===== config.mk =====
export PLATFORM = ihp-sg13g2
export DESIGN_NAME = fu_exec_writeback
export DESIGN_NICKNAME = d
export VERILOG_FILES = /design/src/rtl/fu_exec_writeback.sv
export SDC_FILE = /design/constraint.sdc
export NUM_CORES = 1
export LEC_CHECK = 0
export BUFFER_PORTS_ARGS = -buffer_cell sg13g2_buf_1
export CAP_MARGIN = 30
export CORE_MARGIN = 30
export CORE_UTILIZATION = 65
export DETAILED_ROUTE_END_ITERATION = 8
export PLACE_DENSITY_LB_ADDON = 0.1
export SETUP_SLACK_MARGIN = 0.3
export SYNTH_ARGS = -nofsm -noshare
export SYNTH_HDL_FRONTEND = slang
export SYNTH_SLANG_ARGS = --single-unit

===== constraint.sdc =====
create_clock -name clk1 -period 17.5 [get_ports clk1]
set_input_delay 0.875 -clock clk1 [delete_from_list [all_inputs] [get_ports clk1]]
set_output_delay 0.875 -clock clk1 [all_outputs]
set_load 0.005 [all_outputs]

===== src/rtl/fu_exec_writeback.sv =====
// fu_exec_writeback: execute/writeback stage behind the add and mul reservation stations.
// A one-stage add path and a multi-cycle mul/div unit share a single registered CDB broadcast.
module fu_exec_writeback #(
    parameter int DATA_W  = 16,
    parameter int MUL_LAT = 3
) (
    input  logic              clk1,
    input  logic              rst,
    input  logic              disp_valid,
    input  logic [3:0]        disp_func,
    input  logic [DATA_W-1:0] disp_rs1data,
    input  logic [DATA_W-1:0] disp_rs2data,
    input  logic [2:0]        disp_rob_ind,
    input  logic [3:0]        disp_rd,
    input  logic [1:0]        disp_rsindex,
    output logic              add_ready,
    output logic              mul_ready,
    output logic              cdb_valid,
    output logic [DATA_W-1:0] cdb_data,
    output logic [2:0]        cdb_rob_ind,
    output logic [3:0]        cdb_rd,
    output logic [1:0]        cdb_rsindex,
    output logic              cdb_unit,
    output logic              bad_func
);

    localparam logic [3:0] FUNC_ADD = 4'b0000;
    localparam logic [3:0] FUNC_SUB = 4'b0001;
    localparam logic [3:0] FUNC_MUL = 4'b0010;
    localparam logic [3:0] FUNC_DIV = 4'b0011;
    localparam logic [3:0] FUNC_BEQ = 4'b0110;
    localparam logic [3:0] FUNC_BNE = 4'b0111;
    localparam logic [3:0] MUL_INIT = 4'(MUL_LAT - 1);

    typedef enum logic {MUL_IDLE, MUL_BUSY} mul_state_t;

    mul_state_t        mul_state;
    logic [3:0]        mul_cnt;
    logic              mul_done_next;
    logic [DATA_W-1:0] mul_a;
    logic [DATA_W-1:0] mul_b;
    logic              mul_is_div;
    logic [2:0]        mul_rob_ind;
    logic [3:0]        mul_rd;
    logic [1:0]        mul_rsindex;
    logic [DATA_W-1:0] mul_result;

    logic              add_valid;
    logic [DATA_W-1:0] add_data;
    logic [2:0]        add_rob_ind;
    logic [3:0]        add_rd;
    logic [1:0]        add_rsindex;
    logic [DATA_W-1:0] add_result;

    logic              is_add_class;
    logic              is_mul_class;
    logic              is_illegal;
    logic              add_accept;
    logic              mul_accept;

    always_comb begin
        is_add_class = 1'b0;
        is_mul_class = 1'b0;
        case (disp_func)
            FUNC_ADD, FUNC_SUB, FUNC_BEQ, FUNC_BNE: is_add_class = 1'b1;
            FUNC_MUL, FUNC_DIV:                     is_mul_class = 1'b1;
            default: ;
        endcase
        is_illegal = !is_add_class && !is_mul_class;
    end

    // The add entry is only blocked when a mul completion takes the CDB this cycle.
    assign add_ready  = !(add_valid && mul_done_next);
    assign mul_ready  = (mul_state == MUL_IDLE);
    assign add_accept = disp_valid && is_add_class && add_ready;
    assign mul_accept = disp_valid && is_mul_class && mul_ready;

    always_comb begin
        add_result = '0;
        case (disp_func)
            FUNC_ADD: add_result = disp_rs1data + disp_rs2data;
            FUNC_SUB: add_result = disp_rs1data - disp_rs2data;
            FUNC_BEQ: add_result[0] = (disp_rs1data == disp_rs2data);
            FUNC_BNE: add_result[0] = (disp_rs1data != disp_rs2data);
            default: ;
        endcase
    end

    always_comb begin
        mul_result = mul_a * mul_b;
        if (mul_is_div) begin
            mul_result = (mul_b == '0) ? '1 : mul_a / mul_b;
        end
    end

    always_ff @(posedge clk1 or posedge rst) begin
        if (rst) begin
            add_valid   <= 1'b0;
            add_data    <= '0;
            add_rob_ind <= '0;
            add_rd      <= '0;
            add_rsindex <= '0;
        end else if (add_accept) begin
            add_valid   <= 1'b1;
            add_data    <= add_result;
            add_rob_ind <= disp_rob_ind;
            add_rd      <= disp_rd;
            add_rsindex <= disp_rsindex;
        end else if (add_valid && !mul_done_next) begin
            add_valid <= 1'b0;
        end
    end

    // mul_done_next flags the final BUSY cycle so the CDB mux needs no counter compare.
    always_ff @(posedge clk1 or posedge rst) begin
        if (rst) begin
            mul_state     <= MUL_IDLE;
            mul_cnt       <= '0;
            mul_done_next <= 1'b0;
            mul_a         <= '0;
            mul_b         <= '0;
            mul_is_div    <= 1'b0;
            mul_rob_ind   <= '0;
            mul_rd        <= '0;
            mul_rsindex   <= '0;
        end else begin
            case (mul_state)
                MUL_IDLE: begin
                    if (mul_accept) begin
                        mul_state   <= MUL_BUSY;
                        mul_cnt     <= MUL_INIT;
                        mul_a       <= disp_rs1data;
                        mul_b       <= disp_rs2data;
                        mul_is_div  <= (disp_func == FUNC_DIV);
                        mul_rob_ind <= disp_rob_ind;
                        mul_rd      <= disp_rd;
                        mul_rsindex <= disp_rsindex;
                    end
                end
                MUL_BUSY: begin
                    if (mul_cnt == 4'd0) begin
                        mul_state     <= MUL_IDLE;
                        mul_done_next <= 1'b0;
                    end else begin
                        mul_cnt       <= mul_cnt - 4'd1;
                        mul_done_next <= (mul_cnt == 4'd1);
                    end
                end
                default: mul_state <= MUL_IDLE;
            endcase
        end
    end

    // Mul completion wins the CDB; idle cycles leave the payload fields untouched.
    always_ff @(posedge clk1 or posedge rst) begin
        if (rst) begin
            cdb_valid   <= 1'b0;
            cdb_data    <= '0;
            cdb_rob_ind <= '0;
            cdb_rd      <= '0;
            cdb_rsindex <= '0;
            cdb_unit    <= 1'b0;
            bad_func    <= 1'b0;
        end else begin
            cdb_valid <= 1'b0;
            bad_func  <= disp_valid && is_illegal;
            if (mul_done_next) begin
                cdb_valid   <= 1'b1;
                cdb_data    <= mul_result;
                cdb_rob_ind <= mul_rob_ind;
                cdb_rd      <= mul_rd;
                cdb_rsindex <= mul_rsindex;
                cdb_unit    <= 1'b1;
            end else if (add_valid) begin
                cdb_valid   <= 1'b1;
                cdb_data    <= add_data;
                cdb_rob_ind <= add_rob_ind;
                cdb_rd      <= add_rd;
                cdb_rsindex <= add_rsindex;
                cdb_unit    <= 1'b0;
            end
        end
    end

endmodule


==> impl_metrics.py, run 1 <==
metrics = {
    "die": {
        "die-height_um": 284,
        "rows": 59,
        "io_pins": 78,
        "die_x_um": 284,
        "core_area_sq_mm": 0.0498,
        "die-area_sq_mm": 0.0805,
        "taps": 0,
        "start_util_pct": 65.3,
    },
    "clock_tree": {
        "cts_hold_buf": 0,
        "clkLatencyLatePin_ns": 0.30,
        "clockBufferDepth": 2,
        "clock-root-buffer": "buf_8",
        "cts.htree.levels": 4,
        "clk_pin_slew_ns": 0.03,
        "cts_made_buffers": 17,
        "clock_sinks": 102,
        "cts_tree": "built",
    },
    "sta": {
        "period_needed_ns": 16.68,
        "slew_headroom_pct": 61.8,
        "setup_viol": 0,
        "drv_fanout": 1,
        "drv_slew": 0,
        "finalHoldViolCount": 0,
        "clock.fmax_ghz": 0.0600,
        "holdWs_ns": 0.285,
        "finalCritPeriodShare_pct": 95.3,
        "clock_skew_ns": 0.0123,
        "worst_slack_ns": 0.821,
        "worst_pin_slew_ns": 0.958,
    },
    "routing": {
        "wirelength_mm": 83.6,
        "dr.pass1.iters": 5,
        "ant_nets": 0,
        "drc": 0,
        "via_count": 20800,
        "wl_per_cell_um": 27.2,
        "drt-initial-drc-count": 1659,
        "vias_per_cell": 6.76,
    },
    "global_routing": {
        "antenna_found_initial": 0,
        "grt.total_usage_pct": 12.5,
        "grt_pass1_wl_mm": 122,
        "grt_max_degree": 17,
        "grt_pass1_vias": 18100,
        "overflow": 0,
    },
    "worst_setup_path": {
        "cp_data_required_time_ns": 17.68,
        "cpMostUsedCell": "buf_1",
        "crit_path_max_fanout": 8,
        "endpoint_kind": "flop",
        "critical_path.max_stage_delay_ns": 0.26,
        "crit_arrival_ns": 16.86,
        "worstReg2RegStart": "mul_b[13]$_DFFE_PP0P_",
        "cp_slowest_cell": "a221oi_1",
        "cp-startpoint": "mul_b[13]$_DFFE_PP0P_",
        "worstSetupStartpointType": "flop",
        "worstSetupPathType": "reg -> reg",
    },
    "synthesis": {
        "ys.flop_type": "dfrbpq_1",
        "yosysSeqAreaShare_pct": 15.4,
        "yosys_register_bits": 102,
        "ys_top_cells_by_area": "dfrbpq_1, xnor2_1, nand2_1, o21ai_1, a21oi_1",
        "syn_area_sq_mm": 0.0325,
        "syn_nets": 2889,
        "ys_warn_count": 1,
        "netlist_instances": 2841,
        "postSynthAreaPerCell_sq_um": 11.4,
        "yosysTopAreaCellShare_pct": 15.4,
        "ys_types": 40,
        "synth_top_cell_by_area": "dfrbpq_1",
        "yosysMostFrequentCell": "nand2_1",
        "synth_commonest_cells": "nand2_1, o21ai_1, xnor2_1, nor2_1, a21oi_1",
    },
    "min_path": {
        "min_path_type": "reg -> reg",
        "hp-start": "add_data[9]$_DFFE_PP0P_",
    },
    "outcome": {
        "violations": "max-fanout violations",
        "outcome": "finished, violations left",
    },
    "layout": {
        "drive_gt1_share_pct": 4.06,
        "diodes": 0,
        "stdcell_count": 3078,
        "finalNetCount": 3118,
        "syn_to_final_growth_pct": 4.81,
    },
    "place": {
        "portBuffers": 77,
        "place_ws_ns": -0.636,
        "post-place-cells": 2841,
        "place_hpwl_mm": 65.2,
        "gp_congestion": 0.533,
    },
    "job": {
        "maxCapViolations": 0,
    },
}
[registers in the layout, summed over array words and instances (netlist names), 3 cells and up]
register	count
cdb_rob_ind	3
mul_a	16
cdb_data	16
add_data	16
cdb_rd	4
add_rob_ind	3
mul_rob_ind	3
mul_b	16
mul_rd	4
add_rd	4
mul_cnt	4
[through the flow]
stage / area, sq um / setup TNS [ns] / util, %
after detailed placement: 31600 / -0.636 / 63.4
after floorplan: 32500 / 0 / -
after CTS: 32500 / 0 / 65.3
after global placement: 31600 / 0 / 63.4
after global routing: 34100 / -0.171 / 68.5
final: 34100 / 0 / 68.5
[timing repair]
action / in CTS / in global routing
gates cloned: 0 / 0
setup buffers: 14 / 196
pin swaps: 6 / 104
hold endpoints to repair: 0 / 0
resized for setup: 2 / 37
setup endpoints to repair: 2 / 2
[cell families after synthesis]
logic type	count (synthesis)	synth area share (%)
compound gates	720	22.0
xor+xnor	429	19.2
buf+inv	386	11.0
flops	102	15.4
mux	46	2.57
simple gates	1158	29.9
[per-layer routing]
layer	GRT usage, %	vias to the layer above	wire (um)
Metal1	-	9972	-
Metal2	31.4	9492	39100
Metal3	18.8	1333	34400
Metal4	1.41	16	9980
Metal5	0	-	160
[final timing paths]
path                                              end  depth (start not counted)  slack, ns
min                           add_data[9]$_DFFE_PP0P_                          2       0.28
max in group asynchronous        mul_a[0]$_DFFE_PP0P_                          8      15.10
min reg2reg                   add_data[9]$_DFFE_PP0P_                          2       0.28
max reg2reg                   cdb_data[0]$_DFFE_PP0P_                        138       0.82
max                           cdb_data[0]$_DFFE_PP0P_                        138       0.82
min in group asynchronous  add_rob_ind[1]$_DFFE_PP0P_                          2       0.92
[layout by cell type (no fill, tap or decap), types with 21 or more instances in the layout]
cell	n
buf_1	475
nand2_1	426
o21ai_1	330
xnor2_1	330
nor2_1	274
a21oi_1	221
inv_1	103
dfrbpq_1	101
xor2_1	99
and2_1	70
nand3_1	58
a21o_1	56
nand2b_1	55
nor3_1	54
or2_1	52
a22oi_1	44
mux2_1	43
a221oi_1	43
nand4_1	40
a21oi_2	21
[layout make-up]
| class | count | area [sq um] |
|---|---|---|
| flip-flops and latches | 102 | 5000 |
| inverters | 95 | 521 |
| repair buffers | 501 | 3720 |
| clock buffers | 17 | 749 |
| clock inverters | 10 | 54.4 |
| fillers | 2705 | 15700 |
| multi-input cells | 2353 | 24000 |
[critical path: cells and delay by family (launching register included)]
kind / cells / cell delay (ns)
buffers and inverters: 51 / 4.46
xor gates and xnor gates: 6 / 0.90
and+or+nand+nor: 33 / 3.91
DFF: 1 / 0.22
AOI/OAI and AO/OA: 48 / 7.06
Power of run 1 is left out: the tool's default activity adds up to more than one toggle a clock period on the data nets, which glitch-free logic cannot reach.
==> run 2: changes to the inputs <==
clock period = 16.42 ns   (was 17.5 ns; I/O delays follow)
==> impl_metrics.py, run 2 (synthesis results as in run 1) <==
metrics = {
    "die": {
        "taps": 0,
        "die-height_um": 284,
        "die_x_um": 284,
        "die-area_sq_mm": 0.0805,
        "core_area_sq_mm": 0.0498,
        "rows": 59,
        "start_util_pct": 65.3,
        "io_pins": 78,
    },
    "sta": {
        "drv_slew": 0,
        "setup_viol": 0,
        "rsz0062_at_grt": "true",
        "finalCritPeriodShare_pct": 97.7,
        "clock.fmax_ghz": 0.0623,
        "drv_fanout": 1,
        "worst_pin_slew_ns": 1.02,
        "worst_slack_ns": 0.380,
        "finalHoldViolCount": 0,
        "slew_headroom_pct": 59.3,
        "period_needed_ns": 16.04,
        "clock_skew_ns": 0.0168,
    },
    "place": {
        "gp_congestion": 0.543,
        "portBuffers": 77,
        "place_ws_ns": -0.557,
        "post-place-cells": 2861,
        "place_hpwl_mm": 65.4,
        "place_area_sq_mm": 0.0317,
    },
    "worst_setup_path": {
        "cp_slowest_cell": "a221oi_1",
        "worstSetupStartpointType": "flop",
        "cp-startpoint": "mul_b[12]$_DFFE_PP0P_",
        "cp_data_required_time_ns": 16.59,
        "cpMostUsedCell": "o21ai_1",
        "worstSetupPathType": "reg -> reg",
        "worstReg2RegStart": "mul_b[12]$_DFFE_PP0P_",
        "crit_path_max_fanout": 7,
        "critical_path.max_stage_delay_ns": 0.26,
        "endpoint_kind": "flop",
        "crit_arrival_ns": 16.21,
    },
    "global_routing": {
        "grt_pass1_wl_mm": 121,
        "antenna_found_initial": 0,
        "grt_pass1_vias": 18300,
        "grt_max_degree": 17,
        "grt.total_usage_pct": 12.5,
        "overflow": 0,
    },
    "layout": {
        "finalNetCount": 3125,
        "stdcell_count": 3085,
        "utilization_pct": 68.7,
        "syn_to_final_growth_pct": 5.11,
        "final_area_sq_mm": 0.0342,
        "diodes": 0,
        "layout_common_cells": "buf_1, nand2_1, o21ai_1, xnor2_1, nor2_1",
        "fillers": 2748,
        "drive_gt1_share_pct": 4.44,
        "final_common_cell": "buf_1",
    },
    "clock_tree": {
        "cts_made_buffers": 17,
        "cts_tree": "built",
        "clkLatencyLatePin_ns": 0.31,
        "cts.htree.levels": 4,
        "clk_pin_slew_ns": 0.03,
        "clock_sinks": 102,
        "cts_hold_buf": 0,
        "clock-root-buffer": "buf_8",
        "clockBufferDepth": 2,
    },
    "min_path": {
        "hp-start": "add_data[15]$_DFFE_PP0P_",
        "min_path_type": "reg -> reg",
    },
    "routing": {
        "wirelength_mm": 82.7,
        "dr.pass1.iters": 5,
        "ant_nets": 0,
        "drc": 0,
        "via_count": 20600,
        "vias_per_cell": 6.68,
        "drt-initial-drc-count": 1553,
        "wl_per_cell_um": 26.8,
    },
    "outcome": {
        "violations": "max-fanout violations",
        "outcome": "finished, violations left",
    },
    "job": {
        "maxCapViolations": 0,
    },
}
-- run 2: final timing paths --
kind,slack (ns),cells after the start,to
worst max-delay path,0.38,130,cdb_data[0]$_DFFE_PP0P_
worst min-delay path,0.29,2,add_data[15]$_DFFE_PP0P_
worst max register to register,0.38,130,cdb_data[0]$_DFFE_PP0P_
worst min register to register,0.29,2,add_data[15]$_DFFE_PP0P_
max in group asynchronous,14.66,6,mul_cnt[1]$_DFFE_PP0P_
min in group asynchronous,0.85,2,add_rsindex[0]$_DFFE_PP0P_
-- run 2: timing repair --
item	in CTS	in global routing
setup buffers	28	169
resized for setup	2	52
setup endpoints to repair	2	2
endpoints found under the hold margin	0	0
pin swaps	19	140
-- run 2: worst max-delay path: cells and delay by family, from the launching register on --
kind                      cells  cell delay (ns)
AOI/OAI and AO/OA            59             7.46
xor gates and xnor gates      7             1.07
buffers and inverters        36             3.40
DFF                           1             0.20
muxes                         1             0.24
and+or+nand+nor              27             3.52
-- run 2: metrics by stage --
stage / hold slack (ns) / TNS [ns]
after floorplan: 0.261 / 0
after global placement: 0.272 / 0
after detailed placement: 0.277 / -0.557
after CTS: 0.285 / 0
after global routing: 0.298 / -0.680
final: 0.285 / 0
-- run 2: layer usage --
| layer | vias to the layer above | share of wire (%) | GRT usage [%] | wire (um) |
|---|---|---|---|---|
| Metal5 | - | 0.18 | 0 | 150 |
| Metal4 | 24 | 10 | 1.04 | 8500 |
| Metal3 | 1213 | 42 | 19.2 | 34600 |
| Metal1 | 9989 | - | - | - |
| Metal2 | 9368 | 48 | 31.0 | 39500 |
-- run 2: layout make-up --
cell class	count	area, sq um	area share, %
repair buffers	508	3810	11.1
flip-flops and latches	102	5000	14.6
multi-input cells	2353	24000	70.3
inverters	95	523	1.53
clock buffers	17	749	2.19
clock inverters	10	54.4	0.159
Power of run 2 is left out for the same reason.
==> run 3: changes to the inputs <==
CORE_MARGIN = 20   (was 30)
CORE_UTILIZATION = 35   (was 65)
CTS_CLUSTER_SIZE = 8   (was unset)
==> impl_metrics.py, run 3 (synthesis results as in run 1) <==
metrics = {
    "clock_tree": {
        "cts_made_buffers": 17,
        "clockBufferDepth": 2,
        "clkLatencyLatePin_ns": 0.23,
        "cts_tree": "built",
        "clk_pin_slew_ns": 0.03,
        "clock-root-buffer": "buf_16",
        "cts.htree.levels": 4,
        "clock_sinks": 102,
    },
    "sta": {
        "drv_slew": 0,
        "worst_pin_slew_ns": 1.14,
        "period_needed_ns": 15.89,
        "slew_headroom_pct": 54.6,
        "finalHoldViolCount": 0,
        "clock_skew_ns": 0.0110,
        "finalCritPeriodShare_pct": 96.8,
        "holdWs_ns": 0.283,
        "drv_fanout": 1,
        "clock.fmax_ghz": 0.0629,
        "setup_viol": 0,
        "rsz0062_at_grt": "true",
    },
    "layout": {
        "final_common_cell": "buf_1",
        "multiInputGateArea_sq_mm": 0.0241,
        "syn_to_final_growth_pct": 6.66,
        "seq_area_sq_mm": 0.00500,
        "fillers": 6175,
        "diodes": 0,
        "finalNetCount": 3184,
        "layout_common_cells": "buf_1, nand2_1, o21ai_1, xnor2_1, nor2_1",
        "drive_gt1_share_pct": 4.71,
    },
    "worst_setup_path": {
        "cp_data_required_time_ns": 16.52,
        "worstSetupStartpointType": "flop",
        "crit_path_max_fanout": 7,
        "worstSetupPathType": "reg -> reg",
        "cpMostUsedCell": "buf_1",
        "crit_arrival_ns": 15.99,
        "cp_slowest_cell": "o21ai_1",
        "critical_path.max_stage_delay_ns": 0.28,
        "endpoint_kind": "flop",
    },
    "die": {
        "die-height_um": 345,
        "rows": 79,
        "die_x_um": 345,
        "taps": 0,
        "io_pins": 78,
        "die-area_sq_mm": 0.119,
        "start_util_pct": 35.8,
        "core_area_sq_mm": 0.0909,
    },
    "outcome": {
        "violations": "max-fanout violations",
        "outcome": "finished, violations left",
    },
    "routing": {
        "wl_metal3_mm": 42.1,
        "ant_nets": 0,
        "wl_per_cell_um": 29.6,
        "dr.pass1.iters": 7,
        "highest_layer": "Metal5",
        "drt-initial-drc-count": 1191,
        "wl_metal4_mm": 4.45,
        "vias_per_cell": 6.40,
        "wirelength_mm": 93.1,
        "drc": 0,
        "metal2Wirelength_mm": 46.6,
        "via_count": 20100,
    },
    "min_path": {
        "min_path_type": "reg -> reg",
    },
    "global_routing": {
        "grt.total_usage_pct": 9.78,
        "overflow": 0,
        "grt_pass1_wl_mm": 135,
        "grt_pass1_vias": 19000,
        "antenna_found_initial": 0,
        "grt_max_degree": 17,
    },
    "place": {
        "portBuffers": 77,
        "gp_congestion": 0.511,
        "place_hpwl_mm": 74.4,
    },
    "job": {
        "maxCapViolations": 0,
    },
}
[run 3: critical path: cells and delay by family (launching register included)]
kind,cells,cell delay (ns)
AOI/OAI and AO/OA,56,7.14
xor gates and xnor gates,6,0.85
buffers and inverters,41,3.62
DFF,1,0.23
muxes,3,0.58
and+or+nand+nor,25,3.30
[run 3: layout make-up]
class / count / share of cell area (%)
Clock inverter: 10 / 0.157
Clock buffer: 17 / 2.22
Timing Repair Buffer: 567 / 12.3
Inverter: 95 / 1.50
Multi-Input combinational cell: 2353 / 69.4
Sequential cell: 102 / 14.4
[run 3: per-stage QoR]
step	cells	utilization (%)	setup TNS [ns]	setup WS, ns	cell area [sq um]
after floorplan	2841	-	0	2.13	32500
after global placement	2890	35.1	-0.0252	-0.0252	31900
after detailed placement	2890	35.1	-0.586	-0.586	31900
after CTS	2987	36.6	0	0.341	33300
after global routing	3144	38.2	-0.594	-0.594	34700
final	3144	38.2	0	0.528	34700
[run 3: routing by layer]
layer / global-route usage (%) / up-vias
Metal1: - / 10100
Metal2: 22.9 / 9406
Metal3: 16.4 / 605
Metal4: 0.453 / 8
Metal5: 0 / -
[run 3: repair_timing]
item | in CTS | in global routing
pin swaps | 18 | 136
hold buffers | 0 | 0
resized for setup | 2 | 60
setup endpoints to repair | 2 | 2
setup buffers | 70 | 157
[run 3: worst paths after layout]
path,from,to,slack [ns],cells past startpoint
worst max-delay path,mul_b[2]$_DFFE_PP0P_,cdb_data[0]$_DFFE_PP0P_,0.53,131
worst min-delay path,mul_rsindex[1]$_DFFE_PP0P_,cdb_rsindex[1]$_DFFE_PP0P_,0.28,2
worst max register to register,mul_b[2]$_DFFE_PP0P_,cdb_data[0]$_DFFE_PP0P_,0.53,131
worst min register to register,mul_rsindex[1]$_DFFE_PP0P_,cdb_rsindex[1]$_DFFE_PP0P_,0.28,2
max in group asynchronous,rst,mul_a[7]$_DFFE_PP0P_,14.46,6
min in group asynchronous,rst,cdb_rsindex[0]$_DFFE_PP0P_,0.85,2
Power of run 3 is left out for the same reason.
